This design was run with a modified .lib file in place of the original IHP SG13G2 PDK's. Gate delays, capacitances and power were changed (see the excerpt below), so these are not the results of the original IHP SG13G2. The PDK's .lef, .gds and wire RC files are unchanged.

$ cat config.mk
export PLATFORM = ihp-sg13g2
export DESIGN_NAME = riscv_fetch_queue
export DESIGN_NICKNAME = d
export VERILOG_FILES = /design/src/rtl/riscv_fetch_queue_pkg.sv /design/src/rtl/fetch_fifo.sv /design/src/rtl/riscv_fetch_queue.sv
export SDC_FILE = /design/constraint.sdc
export NUM_CORES = 1
export LEC_CHECK = 0
export BUFFER_PORTS_ARGS = -buffer_cell sg13g2_buf_4
export CAP_MARGIN = 10
export CELL_PAD_IN_SITES_DETAIL_PLACEMENT = 1
export CELL_PAD_IN_SITES_GLOBAL_PLACEMENT = 1
export CORE_MARGIN = 24
export CORE_UTILIZATION = 45
export DETAILED_ROUTE_END_ITERATION = 10
export GPL_TIMING_DRIVEN = 0
export LIB_FILES = /design/modified/sg13g2_stdcell_typ_1p20V_25C.lib
export PLACE_DENSITY = 0.88
export SKIP_LAST_GASP = 1
export SYNTH_ARGS = -nofsm -noshare
export SYNTH_HDL_FRONTEND = slang
export SYNTH_SLANG_ARGS = --single-unit
$ cat constraint.sdc
create_clock -name clk_in -period 1 [get_ports clk_in]
set_clock_uncertainty 0.05 [all_clocks]
set_input_delay 0.1 -clock clk_in [delete_from_list [all_inputs] [get_ports clk_in]]
set_output_delay 0.1 -clock clk_in [all_outputs]
set_load 0.05 [all_outputs]
$ cat src/rtl/riscv_fetch_queue_pkg.sv
// rtl/riscv_fetch_queue_pkg.sv - shared types and constants for the fetch queue
package riscv_fetch_queue_pkg;

  localparam int XLEN = 32;

  // Sequential fetch advances one 32-bit instruction.
  localparam int PC_STEP = 4;

  // Canonical NOP (addi x0, x0, 0) for decode stages that want a benign
  // instruction presented while the queue head is invalid.
  localparam logic [XLEN-1:0] RISCV_NOP = 32'h0000_0013;

  // Queue entry layout at the native width: PC in the upper half.
  typedef struct packed {
    logic [XLEN-1:0] pc;
    logic [XLEN-1:0] instr;
  } fetch_entry_t;

endpackage

$ cat src/rtl/fetch_fifo.sv
// rtl/fetch_fifo.sv - generic synchronous show-ahead FIFO with flush
module fetch_fifo #(
  parameter int  DEPTH   = 4,
  parameter type entry_t = logic [63:0]
) (
  input  logic                       clk,
  input  logic                       rst,
  input  logic                       flush,
  input  logic                       push,
  input  entry_t                     push_data,
  input  logic                       pop,
  output entry_t                     head,
  output logic [$clog2(DEPTH+1)-1:0] count,
  output logic                       full,
  output logic                       empty
);

  localparam int PW = $clog2(DEPTH);
  localparam int CW = $clog2(DEPTH+1);
  localparam logic [CW-1:0] DEPTH_C = CW'(DEPTH);

  entry_t        mem [DEPTH];
  logic [PW-1:0] wr_ptr;
  logic [PW-1:0] rd_ptr;

  assign empty = (count == '0);
  assign full  = (count == DEPTH_C);
  // Head reads as zero when empty so an idle queue never exposes stale data.
  assign head  = empty ? entry_t'('0) : mem[rd_ptr];

  // Storage write; contents need no reset because count gates visibility.
  always_ff @(posedge clk) begin
    if (push) begin
      mem[wr_ptr] <= push_data;
    end
  end

  // Pointers wrap naturally (DEPTH is a power of two); occupancy is tracked separately.
  always_ff @(posedge clk) begin
    if (rst || flush) begin
      wr_ptr <= '0;
      rd_ptr <= '0;
      count  <= '0;
    end else begin
      if (push) wr_ptr <= wr_ptr + PW'(1);
      if (pop)  rd_ptr <= rd_ptr + PW'(1);
      case ({push, pop})
        2'b10:   count <= count + CW'(1);
        2'b01:   count <= count - CW'(1);
        default: count <= count;
      endcase
    end
  end

  a_no_overflow: assert property (@(posedge clk) disable iff (rst || flush)
    !(push && full && !pop));
  a_no_underflow: assert property (@(posedge clk) disable iff (rst || flush)
    !(pop && empty));

endmodule

$ cat src/rtl/riscv_fetch_queue.sv
// rtl/riscv_fetch_queue.sv - fetch PC, imem request credit and decode queue (option: FETCH_BYPASS_EN)
module riscv_fetch_queue
  import riscv_fetch_queue_pkg::*;
#(
  parameter int               WIDTH    = 32,
  parameter int               DEPTH    = 4,
  parameter logic [WIDTH-1:0] RESET_PC = '0
) (
  input  logic                       clk_in,
  input  logic                       rst_in,
  input  logic                       redirect_in,
  input  logic [WIDTH-1:0]           redirect_pc_in,
  output logic                       imem_req_out,
  output logic [WIDTH-1:0]           imem_addr_out,
  input  logic [WIDTH-1:0]           imem_data_in,
  input  logic                       deq_ready_in,
  output logic                       instr_valid_out,
  output logic [WIDTH-1:0]           instr_out,
  output logic [WIDTH-1:0]           pc_out,
  output logic [$clog2(DEPTH+1)-1:0] count_out
);

  localparam int CW = $clog2(DEPTH+1);
  localparam logic [CW:0] DEPTH_W = (CW+1)'(DEPTH);

  typedef struct packed {
    logic [WIDTH-1:0] pc;
    logic [WIDTH-1:0] instr;
  } entry_t;

  logic [WIDTH-1:0] fetch_pc;
  logic             inflight;
  logic [WIDTH-1:0] inflight_pc;
  logic             deq_fire;
  logic [CW:0]      pending;
  logic             enq;
  logic             pop;
  entry_t           enq_data;
  entry_t           head;
  logic [CW-1:0]    q_count;
  logic             q_full;
  logic             q_empty;

  assign deq_fire = instr_valid_out && deq_ready_in;

  // Slots already owed: queued entries plus the response in flight, minus the one leaving now.
  assign pending = {1'b0, q_count} + {{CW{1'b0}}, inflight} - {{CW{1'b0}}, deq_fire};

  assign imem_req_out  = !rst_in && !redirect_in && (pending < DEPTH_W);
  assign imem_addr_out = fetch_pc;
  assign count_out     = q_count;
  assign enq_data      = '{pc: inflight_pc, instr: imem_data_in};
  // Only a real queue head is popped; a redirect makes the head wrong-path anyway.
  assign pop           = deq_fire && !redirect_in && !q_empty;

`ifdef FETCH_BYPASS_EN
  logic bypass;
  assign bypass = inflight && !redirect_in && q_empty;

  // Empty queue: the arriving response goes straight to decode and is only stored if not taken.
  always_comb begin
    instr_valid_out = !q_empty || bypass;
    instr_out       = bypass ? imem_data_in : head.instr;
    pc_out          = bypass ? inflight_pc  : head.pc;
    enq             = inflight && !redirect_in && !(bypass && deq_ready_in);
  end
`else
  // Decode always sees queue storage; every response is enqueued.
  always_comb begin
    instr_valid_out = !q_empty;
    instr_out       = head.instr;
    pc_out          = head.pc;
    enq             = inflight && !redirect_in;
  end
`endif

  // Fetch PC and in-flight tracking; redirect drops the outstanding response and re-aligns the target.
  always_ff @(posedge clk_in) begin
    if (rst_in) begin
      fetch_pc    <= RESET_PC;
      inflight    <= 1'b0;
      inflight_pc <= '0;
    end else if (redirect_in) begin
      fetch_pc <= {redirect_pc_in[WIDTH-1:2], 2'b00};
      inflight <= 1'b0;
    end else begin
      inflight <= imem_req_out;
      if (imem_req_out) begin
        inflight_pc <= fetch_pc;
        fetch_pc    <= fetch_pc + WIDTH'(PC_STEP);
      end
    end
  end

  fetch_fifo #(
    .DEPTH   (DEPTH),
    .entry_t (entry_t)
  ) u_fifo (
    .clk       (clk_in),
    .rst       (rst_in),
    .flush     (redirect_in),
    .push      (enq),
    .push_data (enq_data),
    .pop       (pop),
    .head      (head),
    .count     (q_count),
    .full      (q_full),
    .empty     (q_empty)
  );

endmodule

$ cat ihp-sg13g2_excerpts/config.mk
# Excerpt of ihp-sg13g2/config.mk
# The design's config.mk overrides what is set with ?=.
export DONT_USE_CELLS += \
sg13g2_lgcp_1 \
sg13g2_sighold \
sg13g2_slgcp_1 \
sg13g2_dfrbp_2
export MIN_ROUTING_LAYER    ?= Metal2
export MAX_ROUTING_LAYER    ?= Metal5
$ cat ihp-sg13g2_excerpts/tech.lef
# Excerpt of ihp-sg13g2/lef/sg13g2_tech.lef
LAYER Metal2
  TYPE ROUTING ;
  DIRECTION VERTICAL ;
  PITCH 0.48 ;
  WIDTH 0.20 ;
END Metal2
LAYER Metal3
  TYPE ROUTING ;
  DIRECTION HORIZONTAL ;
  PITCH 0.42 ;
  WIDTH 0.20 ;
END Metal3
LAYER Metal4
  TYPE ROUTING ;
  DIRECTION VERTICAL ;
  PITCH 0.48 ;
  WIDTH 0.20 ;
END Metal4
LAYER Metal5
  TYPE ROUTING ;
  DIRECTION HORIZONTAL ;
  PITCH 0.42 ;
  WIDTH 0.20 ;
END Metal5
# Excerpt of ihp-sg13g2/lef/sg13g2_stdcell.lef
SITE CoreSite
  CLASS CORE ;
  SIZE 0.48 BY 3.78 ;
END CoreSite
$ cat ihp-sg13g2_excerpts/setRC.tcl
# Excerpt of ihp-sg13g2/setRC.tcl
# Resistance in kohm and capacitance in pF, per um of wire. Final timing uses extracted values instead.
set_layer_rc -layer Metal2 -resistance 2.53519E-03 -capacitance 1.69121E-04
set_layer_rc -layer Metal3 -resistance 1.54329E-03 -capacitance 1.82832E-04
set_layer_rc -layer Metal4 -resistance 6.31424E-04 -capacitance 1.66454E-04
set_layer_rc -layer Metal5 -resistance 6.84051E-04 -capacitance 8.57431E-05
set_wire_rc -signal -resistance 2.07259E-03 -capacitance 1.73072E-04
set_wire_rc -clock -resistance 2.48603E-03 -capacitance 1.44812E-04
$ cat ihp-sg13g2_excerpts/modified/cells.lib
/* modified .lib (not the original values) */
/* An excerpt, not the whole library; the values are the modified ones that the flow read. Cells:
   for some kinds of gate, the type with the most total area after synthesis of the first run. It
   also covers part of the worst setup path after synthesis of the first run. Some of that path's
   arcs have their delay table, with only the index points near the path's slews and loads. Of an
   arc's conditions, only those that set its delay on the path are kept. The other tables are
   samples, cut to their first index points. Everything else is left out. */
/* /design/modified/sg13g2_stdcell_typ_1p20V_25C.lib (modified) */
library (sg13g2_stdcell_typ_1p20V_25C) {
  delay_model : table_lookup;
  capacitive_load_unit (1,pf);
  leakage_power_unit : "1pW";
  time_unit : "1ns";
  voltage_unit : "1V";
  input_threshold_pct_fall : 50;
  input_threshold_pct_rise : 50;
  nom_voltage : 1.2;
  output_threshold_pct_fall : 50;
  output_threshold_pct_rise : 50;
  slew_lower_threshold_pct_fall : 20;
  slew_lower_threshold_pct_rise : 20;
  slew_upper_threshold_pct_fall : 80;
  slew_upper_threshold_pct_rise : 80;
  power_lut_template (POWER_7x7ds1) {
    variable_1 : input_transition_time;
    variable_2 : total_output_net_capacitance;
  }
  lu_table_template (TIMING_DELAY_7x7ds1) {
    variable_1 : input_net_transition;
    variable_2 : total_output_net_capacitance;
  }
  power_lut_template (passive_POWER_7x1ds1) {
    variable_1 : input_transition_time;
  }
  cell (sg13g2_a21oi_2) {
    area : 14.5152;
    cell_leakage_power : 194.604;
    pin (Y) {
      direction : "output";
      function : "!((A1*A2)+B1)";
      timing () {
        related_pin : "A2";
        timing_sense : negative_unate;
        timing_type : combinational;
        cell_rise (TIMING_DELAY_7x7ds1) {
          index_1 ("0.0186, 0.0966");
          index_2 ("0.001, 0.0468");
          values ( \
            "0.0458959, 0.167151", \
            "0.0706937, 0.19697" \
          );
        }
      }
    }
    pin (A1) {
      direction : "input";
      capacitance : 0.00552239;
    }
    pin (A2) {
      direction : "input";
      capacitance : 0.00577627;
    }
    pin (B1) {
      direction : "input";
      capacitance : 0.0053581;
    }
  }
  cell (sg13g2_and4_1) {
    area : 14.5152;
    cell_leakage_power : 162.543;
    pin (X) {
      direction : "output";
      function : "(A*B*C*D)";
      timing () {
        related_pin : "B";
        timing_sense : positive_unate;
        timing_type : combinational;
        cell_rise (TIMING_DELAY_7x7ds1) {
          index_1 ("0.174, 0.3294");
          index_2 ("0.001, 0.0234");
          values ( \
            "0.115558, 0.169933", \
            "0.138936, 0.195199" \
          );
        }
      }
    }
    pin (A) {
      direction : "input";
      capacitance : 0.00248826;
    }
    pin (B) {
      direction : "input";
      capacitance : 0.00262058;
    }
    pin (C) {
      direction : "input";
      capacitance : 0.00261575;
    }
    pin (D) {
      direction : "input";
      capacitance : 0.00262411;
    }
  }
  cell (sg13g2_buf_1) {
    area : 7.2576;
    cell_leakage_power : 56.2617;
    pin (X) {
      direction : "output";
      function : "A";
    }
    pin (A) {
      direction : "input";
      capacitance : 0.0027387;
    }
  }
  cell (sg13g2_buf_4) {
    area : 14.5152;
    pin (X) {
      direction : "output";
      function : "A";
      timing () {
        related_pin : "A";
        timing_sense : positive_unate;
        timing_type : combinational;
        cell_fall (TIMING_DELAY_7x7ds1) {
          index_1 ("0.0966, 0.174, 0.3294");
          index_2 ("0.001, 0.0936, 0.156");
          values ( \
            "0.0599071, 0.099033, 0.120375", \
            "0.074715, 0.115093, 0.136415", \
            "0.0957864, 0.13907, 0.160467" \
          );
        }
      }
    }
    pin (A) {
      direction : "input";
      capacitance : 0.0044796;
    }
  }
  cell (sg13g2_dfrbpq_1) {
    area : 48.9888;
    cell_leakage_power : 571.778;
    pin (Q) {
      direction : "output";
      function : "IQ";
      timing () {
        related_pin : "CLK";
        timing_sense : non_unate;
        timing_type : rising_edge;
        cell_rise (TIMING_DELAY_7x7ds1) {
          index_1 ("0.0186, 0.0966");
          index_2 ("0.0648, 0.108");
          values ( \
            "0.286231, 0.387841", \
            "0.318449, 0.420127" \
          );
        }
      }
    }
    pin (CLK) {
      direction : "input";
      capacitance : 0.00290816;
      internal_power () {
        rise_power (passive_POWER_7x1ds1) {
          index_1 ("0.0186, 0.0966");
          values ( \
            "0.0152446, 0.0147115" \
          );
        }
      }
    }
    pin (D) {
      direction : "input";
      capacitance : 0.0014906;
    }
    pin (RESET_B) {
      direction : "input";
      capacitance : 0.00534099;
    }
    ff (IQ,IQN) {
      clear : "RESET_B'";
      clocked_on : "CLK";
      next_state : "D";
    }
  }
  cell (sg13g2_inv_1) {
    area : 5.4432;
    cell_leakage_power : 40.322;
    pin (Y) {
      direction : "output";
      function : "!(A)";
      timing () {
        related_pin : "A";
        timing_sense : negative_unate;
        timing_type : combinational;
        cell_rise (TIMING_DELAY_7x7ds1) {
          index_1 ("0.0186, 0.0966, 0.174");
          index_2 ("0.001, 0.0234");
          values ( \
            "0.0156292, 0.0645216", \
            "0.0302734, 0.096808", \
            "0.0375891, 0.122383" \
          );
        }
      }
    }
    pin (A) {
      direction : "input";
      capacitance : 0.00275275;
    }
  }
  cell (sg13g2_mux2_1) {
    area : 18.144;
    cell_leakage_power : 182.291;
    pin (X) {
      direction : "output";
      function : "(!S*A0)+(S*A1)";
      timing () {
        related_pin : "A0";
        timing_sense : positive_unate;
        timing_type : combinational;
        cell_rise (TIMING_DELAY_7x7ds1) {
          index_1 ("0.0186, 0.0966, 0.174");
          index_2 ("0.001, 0.0234, 0.039");
          values ( \
            "0.0730967, 0.138437, 0.179507", \
            "0.105955, 0.171603, 0.212762", \
            "0.128315, 0.194789, 0.236081" \
          );
        }
      }
      internal_power () {
        related_pin : "S";
        rise_power (POWER_7x7ds1) {
          index_1 ("0.0186, 0.0966");
          index_2 ("0.001, 0.0234, 0.039");
          values ( \
            "0.0106198, 0.0110651, 0.0110973", \
            "0.010513, 0.0109357, 0.011004" \
          );
        }
      }
    }
    pin (A0) {
      direction : "input";
      capacitance : 0.00222444;
    }
    pin (A1) {
      direction : "input";
      capacitance : 0.00230769;
    }
    pin (S) {
      direction : "input";
      capacitance : 0.00404025;
    }
  }
  cell (sg13g2_nand2_2) {
    area : 10.8864;
    cell_leakage_power : 91.5391;
    pin (Y) {
      direction : "output";
      function : "!(A*B)";
    }
    pin (A) {
      direction : "input";
      capacitance : 0.00469696;
    }
    pin (B) {
      direction : "input";
      capacitance : 0.00479903;
    }
  }
  cell (sg13g2_nand4_1) {
    area : 10.8864;
    pin (Y) {
      direction : "output";
      function : "!(A*B*C*D)";
      timing () {
        related_pin : "D";
        timing_sense : negative_unate;
        timing_type : combinational;
        cell_fall (TIMING_DELAY_7x7ds1) {
          index_1 ("0.0186, 0.0966");
          index_2 ("0.001, 0.0234, 0.039");
          values ( \
            "0.085445, 0.268717, 0.394942", \
            "0.112058, 0.298685, 0.425282" \
          );
        }
      }
    }
    pin (A) {
      direction : "input";
      capacitance : 0.00241167;
    }
    pin (B) {
      direction : "input";
      capacitance : 0.00252869;
    }
    pin (C) {
      direction : "input";
      capacitance : 0.00254442;
    }
    pin (D) {
      direction : "input";
      capacitance : 0.00251945;
    }
  }
  cell (sg13g2_nor2b_1) {
    area : 9.072;
    cell_leakage_power : 109.417;
    pin (Y) {
      direction : "output";
      function : "!(A+!B_N)";
      timing () {
        related_pin : "A";
        timing_sense : negative_unate;
        timing_type : combinational;
        cell_rise (TIMING_DELAY_7x7ds1) {
          index_1 ("0.0186, 0.0966, 0.174");
          index_2 ("0.001, 0.0234, 0.039");
          values ( \
            "0.0261383, 0.124385, 0.191109", \
            "0.043108, 0.150486, 0.217296", \
            "0.0522561, 0.175233, 0.243097" \
          );
        }
      }
      internal_power () {
        related_pin : "B_N";
        rise_power (POWER_7x7ds1) {
          index_1 ("0.0186, 0.0966");
          index_2 ("0.001, 0.0234");
          values ( \
            "0.00558828, 0.0058025", \
            "0.00546067, 0.00573487" \
          );
        }
      }
    }
    pin (A) {
      direction : "input";
      capacitance : 0.00298195;
    }
    pin (B_N) {
      direction : "input";
      capacitance : 0.00231125;
    }
  }
  cell (sg13g2_o21ai_1) {
    area : 9.072;
    cell_leakage_power : 105.111;
    pin (Y) {
      direction : "output";
      function : "!((A1+A2)*B1)";
      timing () {
        related_pin : "A1";
        timing_sense : negative_unate;
        timing_type : combinational;
        cell_rise (TIMING_DELAY_7x7ds1) {
          index_1 ("0.0186, 0.0966");
          index_2 ("0.001, 0.0234");
          values ( \
            "0.0554784, 0.18561", \
            "0.0791391, 0.212507" \
          );
        }
      }
    }
    pin (A1) {
      direction : "input";
      capacitance : 0.00313554;
    }
    pin (A2) {
      direction : "input";
      capacitance : 0.00310676;
    }
    pin (B1) {
      direction : "input";
      capacitance : 0.00298496;
    }
  }
  cell (sg13g2_or3_1) {
    area : 12.7008;
    cell_leakage_power : 82.9076;
    pin (X) {
      direction : "output";
      function : "(A+B+C)";
      timing () {
        related_pin : "C";
        timing_sense : positive_unate;
        timing_type : combinational;
        cell_fall (TIMING_DELAY_7x7ds1) {
          index_1 ("0.0186, 0.0966");
          index_2 ("0.001, 0.0234, 0.039");
          values ( \
            "0.123904, 0.206096, 0.248345", \
            "0.155436, 0.238344, 0.280259" \
          );
        }
      }
    }
    pin (A) {
      direction : "input";
      capacitance : 0.00272394;
    }
    pin (B) {
      direction : "input";
      capacitance : 0.00265401;
    }
    pin (C) {
      direction : "input";
      capacitance : 0.00252323;
    }
  }
  cell (sg13g2_tiehi) {
    area : 7.2576;
    cell_leakage_power : 30.775;
    pin (L_HI) {
      direction : "output";
      function : "1";
    }
  }
  cell (sg13g2_xnor2_1) {
    area : 14.5152;
    cell_leakage_power : 179.186;
    pin (Y) {
      direction : "output";
      function : "!(A^B)";
    }
    pin (A) {
      direction : "input";
      capacitance : 0.00460987;
    }
    pin (B) {
      direction : "input";
      capacitance : 0.00417241;
    }
  }
  cell (sg13g2_xor2_1) {
    area : 14.5152;
    pin (X) {
      direction : "output";
      function : "(A^B)";
      timing () {
        related_pin : "B";
        timing_sense : positive_unate;
        timing_type : combinational;
        when : "!A";
        cell_fall (TIMING_DELAY_7x7ds1) {
          index_1 ("0.0186, 0.0966, 0.174");
          index_2 ("0.001, 0.0234");
          values ( \
            "0.0574848, 0.100732", \
            "0.0796464, 0.123919", \
            "0.0947374, 0.140124" \
          );
        }
      }
    }
    pin (A) {
      direction : "input";
      capacitance : 0.00471112;
    }
    pin (B) {
      direction : "input";
      capacitance : 0.0042112;
    }
  }
}
(results with the modified .lib)
# Cells and area after synthesis of the first run, for the excerpt's cell types
# lib_cell count total_area_um2
set synth_cell_usage {}
lappend synth_cell_usage {dfrbpq_1 318 15578.4}
lappend synth_cell_usage {mux2_1 249 4517.9}
lappend synth_cell_usage {nor2b_1 66 598.8}
lappend synth_cell_usage {nand2_2 52 566.1}
lappend synth_cell_usage {a21oi_2 31 450.0}
lappend synth_cell_usage {xnor2_1 29 420.9}
lappend synth_cell_usage {buf_1 40 290.3}
lappend synth_cell_usage {o21ai_1 32 290.3}
lappend synth_cell_usage {buf_4 13 188.7}
lappend synth_cell_usage {inv_1 14 76.2}
lappend synth_cell_usage {and4_1 5 72.6}
lappend synth_cell_usage {xor2_1 4 58.1}
lappend synth_cell_usage {nand4_1 5 54.4}
lappend synth_cell_usage {or3_1 2 25.4}
lappend synth_cell_usage {tiehi 1 7.3}
lappend synth_cell_usage {{types not in the excerpt (24)} 219 4113.2}
lappend synth_cell_usage {{all cells} 1080 27308.5}

# Slew, load and delay along the worst setup path after synthesis of the first run
# OpenSTA, ideal clock, no wires.
dict set report synth_path_start {
  kind {reg-to-reg}
  launch_clock_arrival_ns 0.0000
}
# lib_cell arc edges input_slew_ns load_cap_pF arc_delay_ns
set synth_arcs {}
lappend synth_arcs {dfrbpq_1 CLK->Q rise->rise 0.0000 0.0675 0.2849}
lappend synth_arcs {and4_1 B->X rise->rise 0.2378 0.0047 0.1342}
lappend synth_arcs {buf_4 A->X rise->rise 0.0318 0.0128 0.0525}
lappend synth_arcs {nand4_1 D->Y rise->fall 0.0185 0.0043 0.1123}
lappend synth_arcs {buf_4 A->X fall->fall 0.1224 0.0195 0.0727}
lappend synth_arcs {or3_1 C->X fall->fall 0.0201 0.0070 0.1466}
lappend synth_arcs {xor2_1 B->X fall->fall 0.0510 0.0057 0.0758}
lappend synth_arcs {a21oi_2 A2->Y fall->rise 0.0547 0.0015 0.0587}
dict set report synth_path_end {
  arrival_ns 0.9378
  required_ns 0.8479
  path_slack_ns -0.0899
}

(results with the modified .lib)
==> flow_summary.yaml, run 1 <==
pwr:
  ir_drop_v: 0.08502
  cellPowerDensity_nw_per_um2: 1005
  p_leak_nw: 910.0
setup_path:
  path_common_cell: "buf_2"
  crit_type: "reg -> reg"
  worstPathRequired_ns: 1.02
  cpPeakStageDelay_ns: 0.17
  cp-start-kind: "flop"
  cpMaxStageDelayCell: "dfrbpq_2"
  crit_path_end_kind: "flop"
  crit_family: "buffers and inverters"
  cp.arrival_ns: 1.21
  crit_buf_inv: 9
  cp_cell_sequence: "buf_2 -> nor2b_1 -> a221oi_1 -> buf_2 -> buf_2 -> or2_2 -> buf_8 -> inv_8 -> buf_1 -> buf_8 -> buf_16 -> buf_16 -> nand2_2 -> a21oi_2"
  cp_max_fo: 8
cts:
  clock_sinks: 318
  clock_latency_ns: 0.18
  path_clk_slew_ns: 0.02
  cts_tree: "built"
  clock-root-buffer: "buf_8"
  cts_inserted_buffers: 49
  cts_buffer_depth: 3
  cts_htree_levels: 3
cells_and_area:
  antennaDiodeCount: 0
  syn_to_final_growth_pct: 42.32
  layout.cells.non_filler: 1791
  fin_area_um2: 38860
  most-common-layout-cells: "tiehi (318), dfrbpq_1 (292), mux2_1 (249)"
  layout_commonest_cell: "tiehi"
  layout.nets: 1860
  fin_util: 0.6524
  n_fill_cell: 3170
  drive_gt1_frac: 0.3317
routing:
  dr_total_vias: 10821
  wl_per_cell_um: 39.19
  ant_nets: 0
  drtIter0Drc: 577
  via_per_inst: 6.042
  drc: 0
  postRouteWirelength_mm: 70.19
  first_pass_iters: 4
grt:
  grt_pass1_wl_mm: 96.94
  grt_pass1_vias: 11525
  grt_overflow: 0
  metal3_usage: 0.1407
  use_metal2: 0.2654
  grt_usage: 0.09902
  grt_busiest_layer: "Metal2"
  grt_antenna_before_repair: 0
  use_metal4: 0.003434
  grt_max_degree: 11
floorplanning:
  coreArea_um2: 59570
  row_count: 64
  start_util: 0.4584
  die_height_um: 294.3
  taps: 0
  die-area_um2: 86640
  io_pins: 169
  dieWidth_um: 294.3
synthesis:
  ys_seq_area_frac: 0.5705
  ys_warn_count: 1
  synth_seq_cells: 318
  netlist_instances: 1080
  synth_comb_area_leader: "multiplexers"
  yosys.area_share.simple: 0.07999
  avgSynthCellArea_um2: 25.29
  synth.distinct_cells: 39
  ys.flop_type: "dfrbpq_1"
  synth-compound-area-share: 0.03754
  synth_xor_area_frac: 0.01754
  syn-cell-area_um2: 27310
  yosys-mux-area-fraction: 0.2519
job:
  drv_cap: 0
timing:
  hold_violations: 0
  slew_headroom: 0.9199
  fin_ws_ns: -0.1934
  layout_min_cycle_time_ns: 1.193
  tightest_slew_ns: 0.2009
  drv_slew: 0
  fin_crit_sh: 1.193
  rsz0062_at_grt: "yes"
  max_freq_ghz: 0.8380
  setup_violations: 215
  drv_fanout: 0
placement:
  placed_area_um2: 32480
  place.gp.congestion: 0.5258
  dpl.hpwl_mm: 42.87
  io_buffer_count: 160
  dp_worst_setup_slack_ns: -0.4085
  dp_cells: 1627
run_status:
  status: "complete, but fails checks"
  violations: "setup timing"
hold_path:
  hp-class: "in -> reg"
==> cells by family (layout without fill, tap and decap cells) <==
family                    Yosys count  count (layout)
buffers and inverters             104             495
other                               2             322
AOI/OAI and AO/OA                  93              93
muxes                             311             311
xor gates and xnor gates           33              33
and+or+nand+nor                   219             219
DFF                               318             318
==> power by group <==
| group | internal, mW | switching [mW] |
|---|---|---|
| registers | 25.2 | 0.339 |
| clock network | 6.44 | 4.17 |
| logic | 1.77 | 1.19 |
==> worst min-delay path: stages <==
cell     delay, ns
buf_4         0.03
o21ai_1       0.07
a21oi_1       0.03
==> synth_stat cells (5+ instances only) <==
library cell / instances / share of area
nor4_1: 7 / 0.0028
and4_1: 5 / 0.0027
buf_8: 7 / 0.0060
a21oi_2: 31 / 0.016
buf_1: 40 / 0.011
nor2_1: 17 / 0.0045
nand2_1: 25 / 0.0066
buf_2: 23 / 0.0076
mux2_1: 249 / 0.17
nor3_1: 13 / 0.0043
mux4_1: 62 / 0.087
nand3_1: 8 / 0.0027
buf_4: 13 / 0.0069
inv_1: 14 / 0.0028
nand2_2: 52 / 0.021
o21ai_1: 32 / 0.011
xnor2_1: 29 / 0.015
nor2b_1: 66 / 0.022
a21oi_1: 27 / 0.0090
nor4_2: 8 / 0.0064
nand4_1: 5 / 0.0020
dfrbpq_1: 318 / 0.57
==> repair_timing <==
item,in CTS,in global routing
endpoints found under the hold margin,10,2
hold buffers,10,2
setup endpoints to repair,373,333
pin swaps,54,28
setup buffers,67,50
resized for setup,399,81
==> routing by layer <==
metal,share of wire,wire length (µm)
Metal3,0.39,27230
Metal2,0.58,40600
Metal4,0.034,2353
Metal5,0.000085,6
==> metrics by stage <==
step | setup TNS, ns | power, mW | hold WS (ns)
floorplan | -0.001861 | 27.15 | 0.1326
global placement | -3.325 | 27.77 | 0.1871
detailed placement | -68.28 | 27.90 | 0.1648
CTS | -8.809 | 38.77 | 0.001194
global route | -26.81 | 39.73 | 0.0009929
finish | -12.13 | 39.08 | 0.02207
==> worst paths after layout <==
check        slack [ns]                             end                          start  cells after the start
max               -0.19    inflight_pc[28]$_SDFFE_PP0P_            inflight$_SDFF_PP0_                     14
min                0.02  imem_addr_out[16]$_SDFFE_PP0P_             redirect_pc_in[16]                      3
max reg2reg       -0.19    inflight_pc[28]$_SDFFE_PP0P_            inflight$_SDFF_PP0_                     14
min reg2reg        0.21   u_fifo.rd_ptr[1]$_SDFFE_PP0P_  u_fifo.rd_ptr[1]$_SDFFE_PP0P_                      2
==> area by class of cell <==
cell class | instances | area, µm² | area share
repair buffers | 348 | 6486 | 0.1669
clock inverters | 1 | 7.258 | 0.0001867
multi-input cells | 656 | 11020 | 0.2834
plain buffers | 80 | 1248 | 0.03212
inverters | 17 | 117.9 | 0.003035
flip-flops and latches | 318 | 15630 | 0.4021
tie cells | 322 | 2337 | 0.06013
clock buffers | 49 | 2027 | 0.05215
==> state kept, by name, indices dropped and copies added (netlist names), named ones only <==
signal	flops
u_fifo.mem	248
imem_addr_out	30
inflight_pc	30
u_fifo.count	3
u_fifo.rd_ptr	2
u_fifo.wr_ptr	2
inflight	1
Power figures use the tool's default switching activity.
==> inputs of run 2 (changes only) <==
--- a/config.mk
+++ b/config.mk
@@ -6,4 +6,5 @@
 export NUM_CORES = 1
 export LEC_CHECK = 0
+export ABC_AREA = 1
 export BUFFER_PORTS_ARGS = -buffer_cell sg13g2_buf_4
 export CAP_MARGIN = 10
@@ -11,5 +12,6 @@
 export CELL_PAD_IN_SITES_GLOBAL_PLACEMENT = 1
 export CORE_MARGIN = 24
-export CORE_UTILIZATION = 45
+export CORE_UTILIZATION = 42
+export CTS_CLUSTER_SIZE = 8
 export DETAILED_ROUTE_END_ITERATION = 10
 export GPL_TIMING_DRIVEN = 0
--- a/constraint.sdc
+++ b/constraint.sdc
@@ -3,3 +3,3 @@
 set_input_delay 0.1 -clock clk_in [delete_from_list [all_inputs] [get_ports clk_in]]
 set_output_delay 0.1 -clock clk_in [all_outputs]
-set_load 0.05 [all_outputs]
+set_load 0.01 [all_outputs]
(results with the modified .lib)
==> run 2 against run 1 <==
The flow still finishes with violations (setup timing); cell area up 8.7%; clock power hardly changed; utilization increased by 1.3 points; non-clock buffer count is 110 higher; flip-flop and latch count stayed put; cell count increased by 38%; wire length grew 48%; maximum frequency fell by 41%; register-to-register slack worse by 0.81 ns; worst hold slack better by 0.013 ns; critical path type unchanged; largest cell class unchanged.
==> flow_summary.yaml, run 2 <==
floorplanning:
  die-area_um2: 91720
  start_util: 0.4298
  die_height_um: 302.9
  coreArea_um2: 63470
  dieWidth_um: 302.9
  row_count: 66
  io_pins: 169
  taps: 0
synthesis:
  synth_most_common_cell: "nor2_1"
  syn-cell-area_um2: 27280
  synth.distinct_cells: 26
  synth_commonest_cells: "nor2_1 (552), a21oi_1 (333), dfrbpq_1 (318)"
  synth_seq_cells: 318
  netlist_instances: 1694
  yosys.area.top_type: "dfrbpq_1"
  ys_warn_count: 1
  ys.flop_type: "dfrbpq_1"
  avgSynthCellArea_um2: 16.10
  synth_top_area_share: 0.5711
  ys_seq_area_frac: 0.5711
  synthTopCellsByArea: "dfrbpq_1 (57%), nor2_1 (15%), a21oi_1 (11%), mux2_1 (4.1%), nor3_1 (3.5%)"
routing:
  ant_nets: 0
  via_per_inst: 6.605
  dr_total_vias: 16368
  wl_metal2_mm: 56.83
  first_pass_iters: 5
  dr_wl_metal4_mm: 10.03
  drtIter0Drc: 1337
  postRouteWirelength_mm: 104.1
  route.metal3.wl_mm: 37.18
  wl_per_cell_um: 42.01
  drc: 0
placement:
  dp_cells: 2287
  dpl.hpwl_mm: 54.18
  place.gp.congestion: 0.5174
  io_buffer_count: 160
job:
  drv_cap: 0
cells_and_area:
  largest_register_ffs: 248
  drive_gt1_frac: 0.3575
  layout_commonest_cell: "nor2_1"
  antennaDiodeCount: 0
  most-common-layout-cells: "nor2_1 (367), tiehi (318), dfrbpq_1 (308)"
  top_register: "u_fifo.mem"
  layout.nets: 2547
  layout.cells.non_filler: 2478
  syn_to_final_growth_pct: 54.79
timing:
  tightest_slew_ns: 0.2013
  max_freq_ghz: 0.4985
  setup_violations: 125
  rsz0062_at_grt: "yes"
  drv_fanout: 0
  fin_setup_tns_ns: -24.69
  drv_slew: 0
  fin_crit_sh: 2.006
  fin_ws_ns: -1.006
  layout_min_cycle_time_ns: 2.006
  hold_violations: 0
  slew_headroom: 0.9197
cts:
  cts_buffer_depth: 3
  clock-root-buffer: "buf_8"
  cts_htree_levels: 3
  clock_sinks: 318
  hold_buffers: 0
  cts_tree: "built"
  path_clk_slew_ns: 0.02
  clock_latency_ns: 0.19
  cts_inserted_buffers: 49
setup_path:
  cp-start-kind: "flop"
  cp_max_fo: 5
  crit_family: "simple AND/OR/NAND/NOR gates"
  cpMaxStageDelayCell: "dfrbpq_2"
  crit_type: "reg -> reg"
  cp_cell_sequence: "inv_1 -> nor4_2 -> nand3_1 -> buf_2 -> nor4_2 -> buf_2 -> nand3_1 -> buf_2 -> nor4_2 -> nand3_1 -> buf_2 -> nor3_2 -> nand3_1 -> buf_2 -> nor3_2 -> buf_2 -> nand3_1 -> buf_2 -> nor2_2 -> xnor2_1 -> nand2_2 -> a21oi_2"
  worstPathRequired_ns: 1.03
  path_common_cell: "buf_2"
  crit_path_end_kind: "flop"
  crit_buf_inv: 8
  cp.arrival_ns: 2.04
  cpPeakStageDelay_ns: 0.18
grt:
  grt_pass1_vias: 15903
  grt_usage: 0.1301
  grt_pass1_wl_mm: 136.4
  grt_max_degree: 9
  grt_overflow: 0
  grt_antenna_before_repair: 0
hold_path:
  hp-class: "in -> reg"
pwr:
  p_leak_nw: 901.9
  cellPowerDensity_nw_per_um2: 964.1
  ir_drop_v: 0.01300
run_status:
  violations: "setup timing"
  status: "complete, but fails checks"
## run 2: changes by cell type after synthesis, moves of 25 or more
cell     change
nor2b_1     -59
a21oi_2     -30
mux2_1     -187
nor3_1      +91
inv_1       +88
nor2_1     +535
a21oi_1    +306
o21ai_1     -25
nand2_2     -50
buf_1       +83
mux4_1      -62
## run 2: final cells by class
| class | instances | area (µm²) |
|---|---|---|
| clock buffers | 49 | 2027 |
| flip-flops and latches | 318 | 15600 |
| tie cells | 322 | 2337 |
| fillers | 3819 | 21240 |
| clock inverters | 1 | 7.258 |
| plain buffers | 109 | 1778 |
| inverters | 102 | 649.6 |
| multi-input cells | 1148 | 12160 |
| repair buffers | 429 | 7669 |
## run 2: path summary, 6_finish.rpt
path,start,end,slack [ns],cells after the start
setup / recovery,imem_addr_out[6]$_SDFFE_PP0P_,imem_addr_out[30]$_SDFFE_PP0P_,-1.01,22
hold / removal,imem_data_in[3],u_fifo.mem[1][3]$_DFFE_PP_,0.03,3
setup reg to reg,imem_addr_out[6]$_SDFFE_PP0P_,imem_addr_out[30]$_SDFFE_PP0P_,-1.01,22
hold reg to reg,u_fifo.mem[0][57]$_DFFE_PP_,u_fifo.mem[0][57]$_DFFE_PP_,0.19,2
## run 2: where the power goes
part,switching [mW],internal (mW)
Sequential,0.550,25.7
Clock,4.35,6.45
Combinational,1.87,1.83
## run 2: cells by family after synthesis
kind of cell	synth area share
AOI/OAI and AO/OA	0.1290
xor gates and xnor gates	0.007982
other	0.0005321
buffers and inverters	0.05341
and+or+nand+nor	0.1967
DFF	0.5711
muxes	0.04124
## run 2: per-layer routing
| metal | track usage | up-vias | share of wire |
|---|---|---|---|
| Metal1 | - | 7115 | - |
| Metal5 | 0 | - | 0.00070 |
| Metal4 | 0.01555 | 12 | 0.096 |
| Metal2 | 0.3548 | 8245 | 0.55 |
| Metal3 | 0.1707 | 996 | 0.36 |
## run 2: through the flow
stage          hold slack, ns  utilization  worst slack, ns  instance area [µm²]  total power, mW
5_1_grt               0.02302       0.6653           -1.094                42230            41.36
4_1_cts              0.007318       0.6334          -0.8915                40200            39.59
2_1_floorplan          0.1580            -          -0.8489                29650            27.66
3_3_place_gp           0.1844       0.5037           -1.188                31970            28.36
6_report              0.03465       0.6653           -1.006                42230            40.71
3_5_place_dp           0.1870       0.5166           -1.308                32790            28.58
## run 2: worst register-to-register path: cells and delay by family (launching register included)
kind,cells,stage delay (ns)
flip-flops,1,0.18
XOR/XNOR,1,0.07
AND/OR/NAND/NOR,12,1.02
buffers and inverters,8,0.52
AO/OA/AOI/OAI,1,0.05
## run 2: repair_timing
action                                  CTS  global route
pin swaps                               190           164
setup buffers                           129            90
endpoints found under the setup margin  373           369
gates resized for setup                 693           319
==> inputs of run 3 (changes only) <==
Settings changed: HOLD_SLACK_MARGIN from default to 0.12.
(results with the modified .lib)
==> run 3 against run 2 <==
The flow still finishes with violations (setup timing); combinational power increased by 5.7%; worst hold slack gained 0.16 ns; wire length grew 4.8%; sequential share of layout area shrank 0.81 points; non-clock buffer count is 63 higher; die area unchanged; cell area increased by 2.2%; utilization increased by 1.5 points; cell count grew 2.5%; critical endpoint unchanged.
==> flow_summary.yaml, run 3 (synthesis results as in run 2) <==
grt:
  grt_usage: 0.1330
  grt_antenna_before_repair: 0
  grt_pass1_vias: 16192
  grt_pass1_wl_mm: 139.6
  grt_max_degree: 9
  grt_overflow: 0
routing:
  ant_nets: 0
  first_pass_iters: 5
  via_per_inst: 6.642
  dr_total_vias: 16877
  wl_metal2_mm: 60.34
  wl_per_cell_um: 42.93
  drtIter0Drc: 1392
  drc: 0
  postRouteWirelength_mm: 109.1
  dr_wl_metal4_mm: 10.87
  route.metal3.wl_mm: 37.84
timing:
  rsz0062_at_grt: "yes"
  drv_slew: 0
  fin_ws_ns: -1.119
  layout_min_cycle_time_ns: 2.119
  tightest_slew_ns: 0.1806
  hold_violations: 0
  drv_fanout: 0
  slew_headroom: 0.9280
  setup_violations: 123
  fin_crit_sh: 2.119
  max_freq_ghz: 0.4718
  hold-worst-slack_ns: 0.1978
cells_and_area:
  regArea_um2: 15600
  layout.cells.non_filler: 2541
  layout_commonest_cell: "nor2_1"
  fin_area_um2: 43170
  drive_gt1_frac: 0.3475
  largest_register_ffs: 248
  layout.nets: 2610
  n_fill_cell: 3739
  multi_input_area_um2: 12150
  top_register: "u_fifo.mem"
  antennaDiodeCount: 0
  most-common-layout-cells: "nor2_1 (368), tiehi (318), dfrbpq_1 (308)"
  fin_util: 0.6802
  syn_to_final_growth_pct: 58.26
floorplanning:
  die_height_um: 302.9
  io_pins: 169
  row_count: 66
  coreArea_um2: 63470
  taps: 0
  die-area_um2: 91720
  dieWidth_um: 302.9
  start_util: 0.4298
setup_path:
  cp-start-kind: "flop"
  crit_type: "reg -> reg"
  reg2reg_depth: 23
  crit_path_end_kind: "flop"
  timing.rr.start: "imem_addr_out[3]$_SDFFE_PP0P_"
  cp.arrival_ns: 2.14
  r2r_end: "imem_addr_out[30]$_SDFFE_PP0P_"
  worstPathRequired_ns: 1.02
  cp_max_fo: 3
  reg2reg_slack_ns: -1.12
cts:
  cts_htree_levels: 3
  path_clk_slew_ns: 0.02
  cts_inserted_buffers: 49
  clock_sinks: 318
  clock_latency_ns: 0.19
  cts_buffer_depth: 3
  clock-root-buffer: "buf_8"
  cts_tree: "built"
run_status:
  status: "complete, but fails checks"
  violations: "setup timing"
pwr:
  cellPowerDensity_nw_per_um2: 948.3
  ir_drop_v: 0.01245
  p_leak_nw: 878.6
  p_total_mw: 40.94
hold_path:
  hold_start: "u_fifo.mem[0][42]$_DFFE_PP_"
  hold_end: "u_fifo.mem[0][42]$_DFFE_PP_"
  min_path_cells: 2
  hp-class: "reg -> reg"
job:
  drv_cap: 0
placement:
  dp_cells: 2287
  placed_area_um2: 32790
  io_buffer_count: 160
  dpl.hpwl_mm: 54.18
  place.gp.congestion: 0.5174
==> run 3: cell types whose count changed in the layout (fill, tap and decap cells not counted), sizes merged <==
cell	change
dlygate4sd3	+67
buf	-4
==> run 3: power by group <==
part           internal, mW  switching (mW)  total [mW]
clock network          6.45            4.36        10.8
registers              25.7           0.568        26.2
logic                  1.95            1.96        3.91
==> run 3: worst max path at each step <==
stage	startpoint	to	slack [ns]	cells past startpoint
2_1_floorplan	imem_addr_out[3]$_SDFFE_PP0P_	imem_addr_out[31]$_SDFFE_PP0P_	-0.85	17
3_3_place_gp	imem_addr_out[3]$_SDFFE_PP0P_	imem_addr_out[31]$_SDFFE_PP0P_	-1.19	17
3_5_place_dp	imem_addr_out[3]$_SDFFE_PP0P_	imem_addr_out[31]$_SDFFE_PP0P_	-1.31	17
4_1_cts	imem_addr_out[2]$_SDFFE_PP0P_	imem_addr_out[30]$_SDFFE_PP0P_	-0.89	19
5_1_grt	imem_addr_out[3]$_SDFFE_PP0P_	imem_addr_out[30]$_SDFFE_PP0P_	-1.23	23
6_report	imem_addr_out[3]$_SDFFE_PP0P_	imem_addr_out[30]$_SDFFE_PP0P_	-1.12	23
==> run 3: worst max-delay path, cell delays in order, from the launching register on <==
cell,delay [ns]
dfrbpq_2,0.17
nand2_2,0.08
nor4_2,0.14
nand3_1,0.13
buf_2,0.07
nor4_2,0.09
buf_1,0.06
nand3_1,0.15
nor4_2,0.09
buf_2,0.07
nand3_1,0.08
buf_2,0.07
nor3_2,0.06
nand3_1,0.09
buf_2,0.06
nor3_2,0.05
buf_2,0.06
nand3_1,0.07
buf_2,0.07
nor2_2,0.05
buf_1,0.05
xnor2_1,0.06
nand2_2,0.06
a21oi_2,0.07
==> run 3: area by class of cell <==
type	count	area share
flip-flops and latches	318	0.3613
multi-input cells	1148	0.2814
repair buffers	493	0.2000
tie cells	322	0.05413
clock buffers	49	0.04694
plain buffers	108	0.04089
inverters	102	0.01517
clock inverters	1	0.0001681
==> run 3: stage by stage <==
step / setup slack (ns) / setup TNS [ns]
global placement: -1.188 / -73.59
detailed placement: -1.308 / -128.39
CTS: -0.8915 / -23.39
finish: -1.119 / -24.05
global route: -1.230 / -35.52
floorplan: -0.8489 / -9.322
==> run 3: timing repair <==
action | CTS | global route
hold buffers | 67 | 0
endpoints found under the hold margin | 168 | 0
pin swaps | 190 | 165
gates resized for setup | 693 | 313
setup buffers | 129 | 78
setup endpoints to repair | 373 | 366
==> run 3: metal layers <==
metal / vias to the layer above / track usage / part of all wire
Metal4: 6 / 0.01298 / 0.10
Metal1: 7238 / - / -
Metal3: 1108 / 0.1700 / 0.35
Metal5: - / 0 / 0.00028
Metal2: 8525 / 0.3715 / 0.55
